[src/rtl/fetch_redirect_unit.sv]
// PC register, next-PC select, IF/ID register and ID/EX control register, plus saturating stall/bubble/redirect counters.
// Latency: 1 cycle (a redirect appears on imem_addr the cycle after PC_write=1); no backpressure, the hazard unit's enables gate every register.
module fetch_redirect_unit #(
    parameter logic [31:0] RESET_PC = 32'h0000_0000,
    parameter int          CTRL_W   = 16,
    parameter int          CNT_W    = 32
) (
    input  logic              clk,
    input  logic              reset,
    input  logic              PC_write,
    input  logic              IF_write,
    input  logic              bubble,
    input  logic [1:0]        addrSel,
    input  logic [31:0]       jump_target,
    input  logic [31:0]       branch_target,
    input  logic [31:0]       imem_rdata,
    input  logic [CTRL_W-1:0] id_ctrl_in,
    output logic [31:0]       imem_addr,
    output logic [31:0]       pc,
    output logic [31:0]       if_id_instr,
    output logic [31:0]       if_id_pc4,
    output logic              if_id_valid,
    output logic [CTRL_W-1:0] id_ex_ctrl,
    output logic              sel_err,
    output logic [CNT_W-1:0]  stall_cnt,
    output logic [CNT_W-1:0]  bubble_cnt,
    output logic [CNT_W-1:0]  redirect_cnt
);

    localparam logic [CNT_W-1:0] CNT_ONE = {{(CNT_W-1){1'b0}}, 1'b1};
    localparam logic [CNT_W-1:0] CNT_MAX = '1;

    logic [31:0] pc_plus4;
    logic [31:0] next_pc;
    logic        redirect;

    assign imem_addr = pc;
    assign pc_plus4  = pc + 32'd4;
    assign redirect  = PC_write && (addrSel == 2'b01 || addrSel == 2'b10);

    always_comb begin
        next_pc = pc_plus4;
        case (addrSel)
            2'b00:   next_pc = pc_plus4;
            2'b01:   next_pc = {jump_target[31:2], 2'b00};
            2'b10:   next_pc = {branch_target[31:2], 2'b00};
            default: next_pc = pc;  // illegal select holds PC and raises sel_err
        endcase
    end

    always_ff @(posedge clk) begin
        if (reset) begin
            pc           <= RESET_PC;
            if_id_instr  <= 32'h0;
            if_id_pc4    <= 32'h0;
            if_id_valid  <= 1'b0;
            id_ex_ctrl   <= '0;
            sel_err      <= 1'b0;
            stall_cnt    <= '0;
            bubble_cnt   <= '0;
            redirect_cnt <= '0;
        end else begin
            if (PC_write) begin
                pc <= next_pc;
            end
            if (IF_write) begin
                if_id_instr <= imem_rdata;
                if_id_pc4   <= pc_plus4;
                if_id_valid <= 1'b1;
            end
            id_ex_ctrl <= bubble ? '0 : id_ctrl_in;
            sel_err    <= PC_write && (addrSel == 2'b11);
            // Counters stick at all-ones rather than wrapping.
            if (!PC_write && stall_cnt != CNT_MAX) begin
                stall_cnt <= stall_cnt + CNT_ONE;
            end
            if (bubble && bubble_cnt != CNT_MAX) begin
                bubble_cnt <= bubble_cnt + CNT_ONE;
            end
            if (redirect && redirect_cnt != CNT_MAX) begin
                redirect_cnt <= redirect_cnt + CNT_ONE;
            end
        end
    end

endmodule

[config.mk]
export PLATFORM = ihp-sg13g2
export DESIGN_NAME = fetch_redirect_unit
export DESIGN_NICKNAME = d
export VERILOG_FILES = /design/src/rtl/fetch_redirect_unit.sv
export SDC_FILE = /design/constraint.sdc
export NUM_CORES = 1
export LEC_CHECK = 0
export BUFFER_PORTS_ARGS = -buffer_cell sg13g2_buf_2
export CORE_UTILIZATION = 50
export DETAILED_ROUTE_END_ITERATION = 8
export GPL_TIMING_DRIVEN = 0
export PLACE_DENSITY = 0.86
export SLEW_MARGIN = 20
export SYNTH_ARGS = -nofsm -noshare
export SYNTH_HDL_FRONTEND = slang
export SYNTH_SLANG_ARGS = --single-unit
[constraint.sdc]
create_clock -name clk -period 2 [get_ports clk]
set_input_delay 0.4 -clock clk [delete_from_list [all_inputs] [get_ports clk]]
set_output_delay 0.4 -clock clk [all_outputs]
set_load 0.005 [all_outputs]
# --- After elaboration in Yosys (flattened, before gate mapping) ---
# Cells that the tools add are included.
totals:
  reg_bits: 210
  inputBits: 119
  output_inout_bits: 242
  wordCells: 31
op_classes:
  n_addsub: 4
  eq_ne: 6
  n_mux: 1
  reduce_logical: 11
op_table:
  columns: ["cell", "n"]
  rows:
  - ["$add A32 B1 Y32 const B", 3]
  - ["$ne A32 B32 Y1 const B", 3]
  - ["$pmux W32 S3", 1]
  - ["$add A32 B3 Y32 const B", 1]
  - ["$logic_and A1 B1 Y1", 5]
  - ["$eq A2 B2 Y1 const B", 2]
  - ["$reduce_bool A3 Y1", 1]
  - ["$eq A2 B1 Y1 const B", 1]
  - ["$logic_not A2 Y1", 1]
  - ["$reduce_and A2 Y1", 1]
  - ["$reduce_or A2 Y1", 1]
  - ["$logic_not A1 Y1", 1]
  - ["$logic_or A1 B1 Y1", 1]

# --- Longest topological paths before layout ---
# Gate-level depths: netlist of run 1.
logic_depth:
  depth_word: 4
  ltp_mapped: 9
  depth_no_buf: 5

# --- Worst setup path before layout of run 1 ---
# OpenSTA, ideal clock, no wires.
synth_timing:
  path_kind: "input-to-reg"
  startpoint: "input addrSel[1]"
  endpoint: "register redirect_cnt[28]"
  setup_time_ns: 0.122
  arrival_ns: 1.448
  required_ns: 1.878
  slack_ns: 0.430
  path_stages: 8
  path_buffers: 3
  path_cell_list: "buf_8 > xnor2_1 > or4_1 > buf_2 > or3_1 > buf_1 > nor4_2 > mux2_1"
synth_between:
  elab_chain_len: 4
  word_cells_on_any_way: 5
  classes_between: "eq/ne: 2; reduce/logical: 3"
synth_rtl:
  columns: ["item", "line", "text"]
  rows:
  - ["start, declared", "13", "input logic [1:0] addrSel,"]
  - ["$eq A2 B1 Y1 or $eq A2 B2 Y1 (tied branches)", "39", "assign redirect = PC_write && (addrSel == 2'b01 || addrSel == 2'b10);"]
  - ["$logic_or A1 B1 Y1 (*)", "39", null]
  - ["$logic_and A1 B1 Y1 (*)", "39", null]
  - ["$logic_and A1 B1 Y1 (*)", "80", "if (redirect && redirect_cnt != CNT_MAX) begin"]
  - ["end signal, assigned", "81", "redirect_cnt <= redirect_cnt + CNT_ONE;"]
  - ["end, declared", "27", "output logic [CNT_W-1:0] redirect_cnt"]
# Mark *: on every way between the ends. The rest lies on a longest branch, timed or not.
# A chain may end at the register's enable or synchronous reset.

# --- Final worst setup path of run 1 ---
layout_timing:
  startpoint: "input PC_write"
  endpoint: "register pc[29] (netlist: imem_addr[29])"
layout_between:
  elab_chain_len: 1
layout_rtl:
  columns: ["item", "line", "text"]
  rows:
  - ["start, declared", "10", "input logic PC_write,"]
  - ["$reduce_and A2 Y1 (no line)", null, null]
  - ["end signal, assigned", "64", "pc <= next_pc;"]
  - ["end, declared", "19", "output logic [31:0] pc,"]
# Every way passes these cells.

==> impl_metrics.tcl, run 1 <==
set metrics [dict create \
    synth-seq-cells 206 \
    clk_pin_slew_ps 30 \
    path_buf_inv 7 \
    cts_tree "built" \
    die_area_um2 57900 \
    finalCritPeriodShare 0.952 \
    clkPwrFrac 0.343 \
    start_util 0.505 \
    placementRows 54 \
    slowest_delay_ps 280 \
    crit_arrival_ps 2080 \
    p_leak_nw 1050 \
    tns_ps 0 \
    drv_fanout 0 \
    fin_nets 2132 \
    power.internal_w 0.00827 \
    vias 12164 \
    cts_buffer_depth 3 \
    cp_slowest_cell "buf_1" \
    h-tree-depth 2 \
    crit_type "in -> reg" \
    ir_drop_uv 11000 \
    cts_buffers 31 \
    synth_top_area_frac 0.478 \
    hold_path.class "in -> reg" \
    setup_viol 0 \
    post-route-util 0.663 \
    antenna_cells 0 \
    synth_seq_area_share 0.478 \
    antenna_found_initial 0 \
    drt_pass1_iterations 5 \
    fillers 2074 \
    power.density_nw_per_um2 362 \
    drt-initial-drc-count 975 \
    crit_path_start_kind "input port" \
    ctsHoldBuffers 0 \
    switching_share 0.176 \
    grt_use_total 0.131 \
    place.gp.congestion 0.544 \
    critPathMostFrequentCell "buf_1" \
    required_ps 2180 \
    hold_viol_final 0 \
    cts_root_buf "buf_8" \
    clkLatencyLatePin_ps 300 \
    fmax_ghz 0.525 \
    wl_um 60100 \
    path_max_fanout 8 \
    layout-drive-gt1-share 0.219 \
    synthCells 1350 \
    tightest_slew_ps 411 \
    crit_family "buffers and inverters" \
    numClockSinks 206 \
    grt_pass1_vias 11581 \
    layout-area-overhead-vs-synth_pct 31.3 \
    grt_pass1_wl_um 87900 \
    crit_chain "buf_2 > buf_2 > buf_1 > buf_1 > buf_1 > buf_1 > buf_1 > o21ai_1 > nor3_1 > nor3_1" \
    synth_area_leaders "dfrbpq_1, a21oi_1, o21ai_1" \
    slew_viol_final 0 \
    antenna_left 0 \
    syn_area_per_cell_um2 15.6 \
    setup.worst_path.end_class "register" \
    grt_max_degree 9 \
    hpwl_um 48700 \
    via_per_inst 6.04 \
    port_buffers 345 \
    post-route-min-period_ps 1900 \
    status "finished, final reports clean" \
    chipHeight_um 241 \
    drc 0 \
    yosysWarningCount 1 \
    rsz0062_at_grt "false" \
    io-pin-count 361 \
    dominantRegCellSynth "dfrbpq_1" \
    wire_per_inst_um 29.9 \
    fp.dieW_um 241 \
    syn_area_um2 21100 \
    yosysTopAreaCell "dfrbpq_1" \
    p_sw_w 0.00177 \
    clock-skew-final_ps 9.90 \
    pwr-share-comb 0.077 \
    coreArea_um2 41800 \
    timing.slew.headroom 0.836 \
    sequentialPowerShare 0.580 \
    grt.overflow.total 0 \
    cap_violations 0 \
    num_tap_cells 0 \
    yosysUniqueCellTypes 36 \
]
[final timing paths]
check | endpoint | from | cells after the start | slack, ps
hold reg to reg | if_id_instr[18] | if_id_instr[18] | 2 | 300
hold / removal | id_ex_ctrl[2] | id_ctrl_in[2] | 2 | 250
setup / recovery | imem_addr[29] | PC_write | 10 | 100
setup reg to reg | if_id_pc4[22] | imem_addr[2] | 12 | 150
[registers in the layout, indices dropped and copies added, names as in the netlist]
signal,flops
if_id_pc4,30
sel_err,1
if_id_valid,1
imem_addr,30
redirect_cnt,32
stall_cnt,32
bubble_cnt,32
if_id_instr,32
id_ex_ctrl,16
[what timing repair did]
item / 4_1_cts / 5_1_grt
resized for setup: 2 / 3
pin swaps: 0 / 1
gates cloned: 0 / 0
setup buffers: 0 / 1
setup endpoints to repair: 8 / 19
[cells in the final DEF, fill, tap and decap left out, types with 10 or more instances in the layout]
master,netlist,routed
buf_1,115,184
nand3_1,51,51
nand4_1,39,39
dfrbpq_1,206,206
nand2b_1,46,46
nand2_1,83,83
nor4_2,10,10
a21oi_1,163,163
mux2_1,28,28
nor4_1,16,16
buf_8,9,14
buf_16,0,28
tiehi,1,206
xor2_1,16,16
and2_1,40,40
a221oi_1,10,10
inv_1,42,42
xnor2_1,22,22
or3_1,45,45
buf_2,23,373
a21o_1,10,10
and4_1,19,19
nor3_1,52,52
o21ai_1,126,126
nor2b_1,34,34
nor2_1,97,97
and3_1,10,10
[final cells by class]
type | count | area [um2] | area share
Buffer | 152 | 1330 | 0.0479
Clock buffer | 33 | 1390 | 0.0501
Clock inverter | 1 | 7.26 | 0.000262
Inverter | 42 | 229 | 0.00824
Multi-Input combinational cell | 948 | 9460 | 0.341
Sequential cell | 206 | 10100 | 0.364
Tie cell | 212 | 1540 | 0.0555
Timing Repair Buffer | 420 | 3690 | 0.133
[power by group through the flow]
| stage | combinational (W) | sequential (W) | clock [W] |
|---|---|---|---|
| 6_report | 0.000776 | 0.00582 | 0.00344 |
| 2_1_floorplan | 0.000366 | 0.00584 | 0 |
| 4_1_cts | 0.000757 | 0.00582 | 0.00344 |
| 5_1_grt | 0.000844 | 0.00583 | 0.00359 |
| 3_5_place_dp | 0.000751 | 0.00587 | 0 |
| 3_3_place_gp | 0.000694 | 0.00586 | 0 |
[routing by layer]
layer | vias to the layer above | track usage | part of all wire | wire (um)
Metal2 | 5664 | 0.333 | 0.50 | 30300
Metal4 | 7 | 0.00916 | 0.064 | 3850
Metal5 | - | 0 | 0.0014 | 82
Metal3 | 545 | 0.199 | 0.43 | 25900
Metal1 | 5948 | - | - | -
[cell families (layout without fill, tap and decap cells)]
logic type	Yosys count	after routing	synth area share
compound gates	316	316	0.141
xor+xnor	38	38	0.0261
buf+inv	194	648	0.0737
flops	206	206	0.478
mux	28	28	0.0241
other cells	2	212	0.000687
simple gates	566	566	0.257
[stage by stage]
stage / instances / setup slack (ps) / instance area [um2] / total power, W / hold WS (ps)
global placement: 1905 / 74.4 / 25800 / 0.00655 / 290
CTS: 2013 / 25.5 / 27700 / 0.0100 / 231
finish: 2014 / 96.9 / 27700 / 0.0100 / 249
global route: 2014 / 4.28 / 27700 / 0.0103 / 220
detailed placement: 1979 / -348 / 26300 / 0.00662 / 296
floorplan: 1560 / 430 / 22600 / 0.00621 / 281
[synthesized netlist by cell type (16+ instances only)]
master	count
nand2_1	83
and2_1	40
nor3_1	52
nand4_1	39
o21ai_1	126
nand3_1	51
a21oi_1	163
buf_1	115
and4_1	19
xor2_1	16
nor4_1	16
mux2_1	28
dfrbpq_1	206
nor2b_1	34
nor2_1	97
inv_1	42
buf_2	23
or3_1	45
nand2b_1	46
xnor2_1	22
(Power assumes the default switching activity.)
==> run 2, diff against run 1 <==
- BUFFER_PORTS_ARGS: -buffer_cell sg13g2_buf_2 -> -buffer_cell sg13g2_buf_4
==> run 2 against run 1 <==
  * Sequential power about the same
  * Global-route usage increased by 0.32 points
  * Final cell count about the same
  * Design area increased by 6.7%
  * Hold slack got worse by 9.1 ps
  * Register-to-register slack got worse by 30 ps
  * Via count decreased by 1.6%
  * Non-clock buffer count decreased by 1
  * Die area unchanged
  * Total power increased by 1.2%
==> impl_metrics.tcl, run 2 (same netlist as run 1, synthesis figures left out) <==
set metrics [dict create \
    numClockSinks 206 \
    dpl_cell_area_um2 28200 \
    wire_per_inst_um 30.3 \
    place_ws_ps -297 \
    crit_arrival_ps 2070 \
    post-route-min-period_ps 1890 \
    final_common_cell "buf_4" \
    setup.worst_path.end_class "register" \
    dp.cells 1979 \
    via_per_inst 5.94 \
    status "finished, final reports clean" \
    fmax_ghz 0.529 \
    cts_root_buf "buf_8" \
    crit_path_start_kind "input port" \
    clkLatencyLatePin_ps 310 \
    grt_use_total 0.135 \
    num_tap_cells 0 \
    mostFrequentLayoutCells "buf_4, tiehi, dfrbpq_1" \
    hold_viol_final 0 \
    start_util 0.505 \
    finalCritPeriodShare 0.945 \
    chipHeight_um 241 \
    die_area_um2 57900 \
    clock-skew-final_ps 10.8 \
    drt_pass1_iterations 5 \
    drc 0 \
    antenna_found_initial 0 \
    p_leak_nw 984 \
    finalNonFillerCells 2013 \
    grt_max_degree 9 \
    wl_um 60900 \
    cap_violations 0 \
    cts_setup_buffers 0 \
    port_buffers 345 \
    path_max_fanout 8 \
    drt-initial-drc-count 860 \
    crit_type "in -> reg" \
    fp.dieW_um 241 \
    layout-drive-gt1-share 0.219 \
    antenna_cells 0 \
    place.gp.congestion 0.548 \
    vias 11965 \
    io-pin-count 361 \
    required_ps 2180 \
    setup_viol 0 \
    tightest_slew_ps 422 \
    setup_slack_ps 110 \
    h-tree-depth 2 \
    timing.slew.headroom 0.832 \
    fin_nets 2131 \
    drv_fanout 0 \
    hpwl_um 49500 \
    clk_pin_slew_ps 30 \
    antenna_left 0 \
    grt_pass1_vias 11577 \
    rsz0062_at_grt "false" \
    cts_buffers 31 \
    grt.overflow.total 0 \
    final_area_um2 29600 \
    slew_viol_final 0 \
    grt_pass1_wl_um 89200 \
    placementRows 54 \
    tns_ps 0 \
    coreArea_um2 41800 \
    power.density_nw_per_um2 343 \
    cts_buffer_depth 3 \
    cts_tree "built" \
    layout-area-overhead-vs-synth_pct 40.1 \
    ir_drop_uv 9020 \
    hold_path.class "in -> reg" \
    ctsHoldBuffers 0 \
]
[run 2: power breakdown]
| part | internal, W | switching (W) |
|---|---|---|
| sequential | 0.00574 | 0.0000878 |
| combinational | 0.000442 | 0.000454 |
| clock | 0.00221 | 0.00123 |
| total | 0.00839 | 0.00177 |
[run 2: layer usage]
layer	up-vias	part of all wire	global-route usage	routed length, um
Metal5	-	0.00031	0	19
Metal4	4	0.064	0.0114	3890
Metal3	501	0.43	0.203	26300
Metal2	5516	0.50	0.341	30700
Metal1	5944	-	-	-
[run 2: cell type report]
type | instances | area (um2)
buffer | 152 | 1330
timing repair buffer | 419 | 5550
multi-input combinational | 948 | 9460
sequential | 206 | 10100
clock inverter | 1 | 7.26
fill | 1981 | 12200
clock buffer | 33 | 1390
inverter | 42 | 229
tie | 212 | 1540
[run 2: path summary, 6_finish.rpt]
path / start / end / slack [ps] / cells after the start
setup / recovery: PC_write / imem_addr[29] / 110 / 10
hold / removal: id_ctrl_in[3] / id_ex_ctrl[3] / 240 / 2
setup reg to reg: imem_addr[2] / if_id_pc4[22] / 120 / 12
hold reg to reg: if_id_instr[4] / if_id_instr[4] / 310 / 2
[run 2: worst max-delay path: stages]
cell and delay (ps):
buf_4 80, buf_2 110, buf_1 220, buf_1 200
buf_1 250, buf_1 180, buf_1 270, o21ai_1 160
nor3_1 130, nor3_1 60
[run 2: stage by stage]
| stage | power, W | util | hold WS (ps) |
|---|---|---|---|
| after floorplan | 0.00621 | - | 281 |
| after global placement | 0.00668 | 0.661 | 293 |
| after detailed placement | 0.00675 | 0.674 | 297 |
| after CTS | 0.0102 | 0.707 | 223 |
| after global routing | 0.0104 | 0.707 | 211 |
| final | 0.0102 | 0.707 | 240 |
[run 2: what timing repair did]
item | 4_1_cts | 5_1_grt
resized for setup | 2 | 3
pin swaps | 1 | 1
endpoints found under the setup margin | 8 | 12
==> run 3, diff against run 2 <==
- SKIP_LAST_GASP: unset -> 1
- clock period: 2 -> 1.9 ns (I/O delays scaled with it)
==> run 3 against run 2 <==
  * Sequential cell count did not move
  * Final cell count did not move
  * Worst setup slack got worse by 56 ps
  * Hold slack got worse by 22 ps
  * Non-clock buffer count did not move
  * Largest cell class unchanged
==> impl_metrics.tcl, run 3 (same netlist as run 1, synthesis figures left out) <==
set metrics [dict create \
    cts_root_buf "buf_8" \
    setup_slack_ps 54.1 \
    grt_use_total 0.135 \
    clkLatencyLatePin_ps 310 \
    dpl_cell_area_um2 28200 \
    wire_per_inst_um 30.3 \
    drv_fanout 0 \
    crit_type "reg -> reg" \
    drt-initial-drc-count 835 \
    hpwl_um 49500 \
    place_ws_ps -377 \
    r2r_cells 12 \
    dp.cells 1979 \
    cts_buffer_depth 3 \
    p_sw_w 0.00187 \
    crit_chain "buf_8 > buf_2 > nand4_1 > buf_4 > nor4_2 > buf_8 > buf_2 > buf_2 > buf_2 > a21oi_1 > o21ai_1 > a21oi_1" \
    vias 12008 \
    sequentialPowerShare 0.573 \
    hold_viol_final 0 \
    power.density_nw_per_um2 362 \
    antenna_found_initial 0 \
    cap_violations 0 \
    fp.dieW_um 241 \
    grt.overflow.total 0 \
    p_leak_nw 984 \
    routed-wl-metal4_um 3880 \
    port_buffers 345 \
    timing.slew.headroom 0.840 \
    fin_nets 2131 \
    clkPwrFrac 0.339 \
    slew_viol_final 0 \
    hold_path.class "in -> reg" \
    wl_metal2_um 30700 \
    grt_pass1_vias 11581 \
    post-route-min-period_ps 1850 \
    clk_pin_slew_ps 30 \
    ir_drop_uv 9490 \
    finalNonFillerCells 2013 \
    cts_tree "built" \
    drc 0 \
    h-tree-depth 2 \
    tns_ps 0 \
    wl_um 60900 \
    chipHeight_um 241 \
    status "finished, final reports clean" \
    layout-area-overhead-vs-synth_pct 40.1 \
    hold_path_depth 2 \
    clock-skew-final_ps 11.3 \
    drt_pass1_iterations 5 \
    tightest_slew_ps 402 \
    coreArea_um2 41800 \
    start_util 0.505 \
    crit_arrival_ps 2020 \
    placementRows 54 \
    required_ps 2070 \
    critPathMostFrequentCell "buf_2" \
    switching_share 0.175 \
    die_area_um2 57900 \
    setup_viol 0 \
    post-route-util 0.708 \
    slowest_delay_ps 210 \
    layout-drive-gt1-share 0.220 \
    crit_path_start_kind "register" \
    grt_pass1_wl_um 89200 \
    cts_buffers 31 \
    finalCritPeriodShare 0.972 \
    rsz0062_at_grt "true" \
    num_tap_cells 0 \
    cp_slowest_cell "dfrbpq_2" \
    wl_metal3_um 26300 \
    numClockSinks 206 \
    io-pin-count 361 \
    fmax_ghz 0.542 \
    grt_max_degree 9 \
    mostFrequentLayoutCells "buf_4, tiehi, dfrbpq_1" \
    pwr-share-comb 0.088 \
    via_per_inst 5.97 \
    antenna_cells 0 \
    place.gp.congestion 0.548 \
    cts_setup_buffers 0 \
    power.internal_w 0.00883 \
    setup.worst_path.end_class "register" \
    final_area_um2 29600 \
    antenna_left 0 \
    path_max_fanout 8 \
    final_common_cell "buf_4" \
]
run 3: area by class of cell:
cell class	instances	area, um2
clock inverter	1	7.26
inverter	42	229
sequential	206	10100
timing repair buffer	419	5560
tie	212	1540
fill	1981	12200
clock buffer	33	1390
multi-input combinational	948	9460
buffer	152	1330
run 3: worst max-delay path: cells and delay by family, from the launching register on:
family / cells / cell delay, ps
AO/OA/AOI/OAI: 3 / 410
buffers and inverters: 7 / 840
flip-flops: 1 / 210
AND/OR/NAND/NOR: 2 / 250
run 3: metal layers:
layer	part of all wire	GRT usage	up-vias
Metal1	-	-	5948
Metal2	0.50	0.341	5557
Metal5	0.0011	0	-
Metal3	0.43	0.203	495
Metal4	0.064	0.0114	8
run 3: per-stage QoR:
step	total power [W]	hold slack, ps
finish	0.0107	219
global route	0.0110	191
CTS	0.0107	203
detailed placement	0.00710	297
global placement	0.00703	293
floorplan	0.00654	281
run 3: worst paths after layout:
| kind | slack, ps | start | to |
|---|---|---|---|
| max | 50 | imem_addr[2] | if_id_pc4[22] |
| min | 220 | id_ctrl_in[3] | id_ex_ctrl[3] |
| max reg2reg | 50 | imem_addr[2] | if_id_pc4[22] |
| min reg2reg | 310 | if_id_instr[4] | if_id_instr[4] |
run 3: power groups by stage:
stage          Sequential [W]  Combinational (W)  Clock (W)
2_1_floorplan         0.00615           0.000385          0
3_3_place_gp          0.00617           0.000859          0
3_5_place_dp          0.00618           0.000920          0
4_1_cts               0.00613           0.000928    0.00363
5_1_grt               0.00614            0.00102    0.00380
6_report              0.00613           0.000944    0.00362
run 3: repair_timing:
item / in CTS / in global routing
gates resized for setup: 4 / 4
hold buffers: 0 / 0
pin swaps: 1 / 3
setup endpoints to repair: 20 / 27
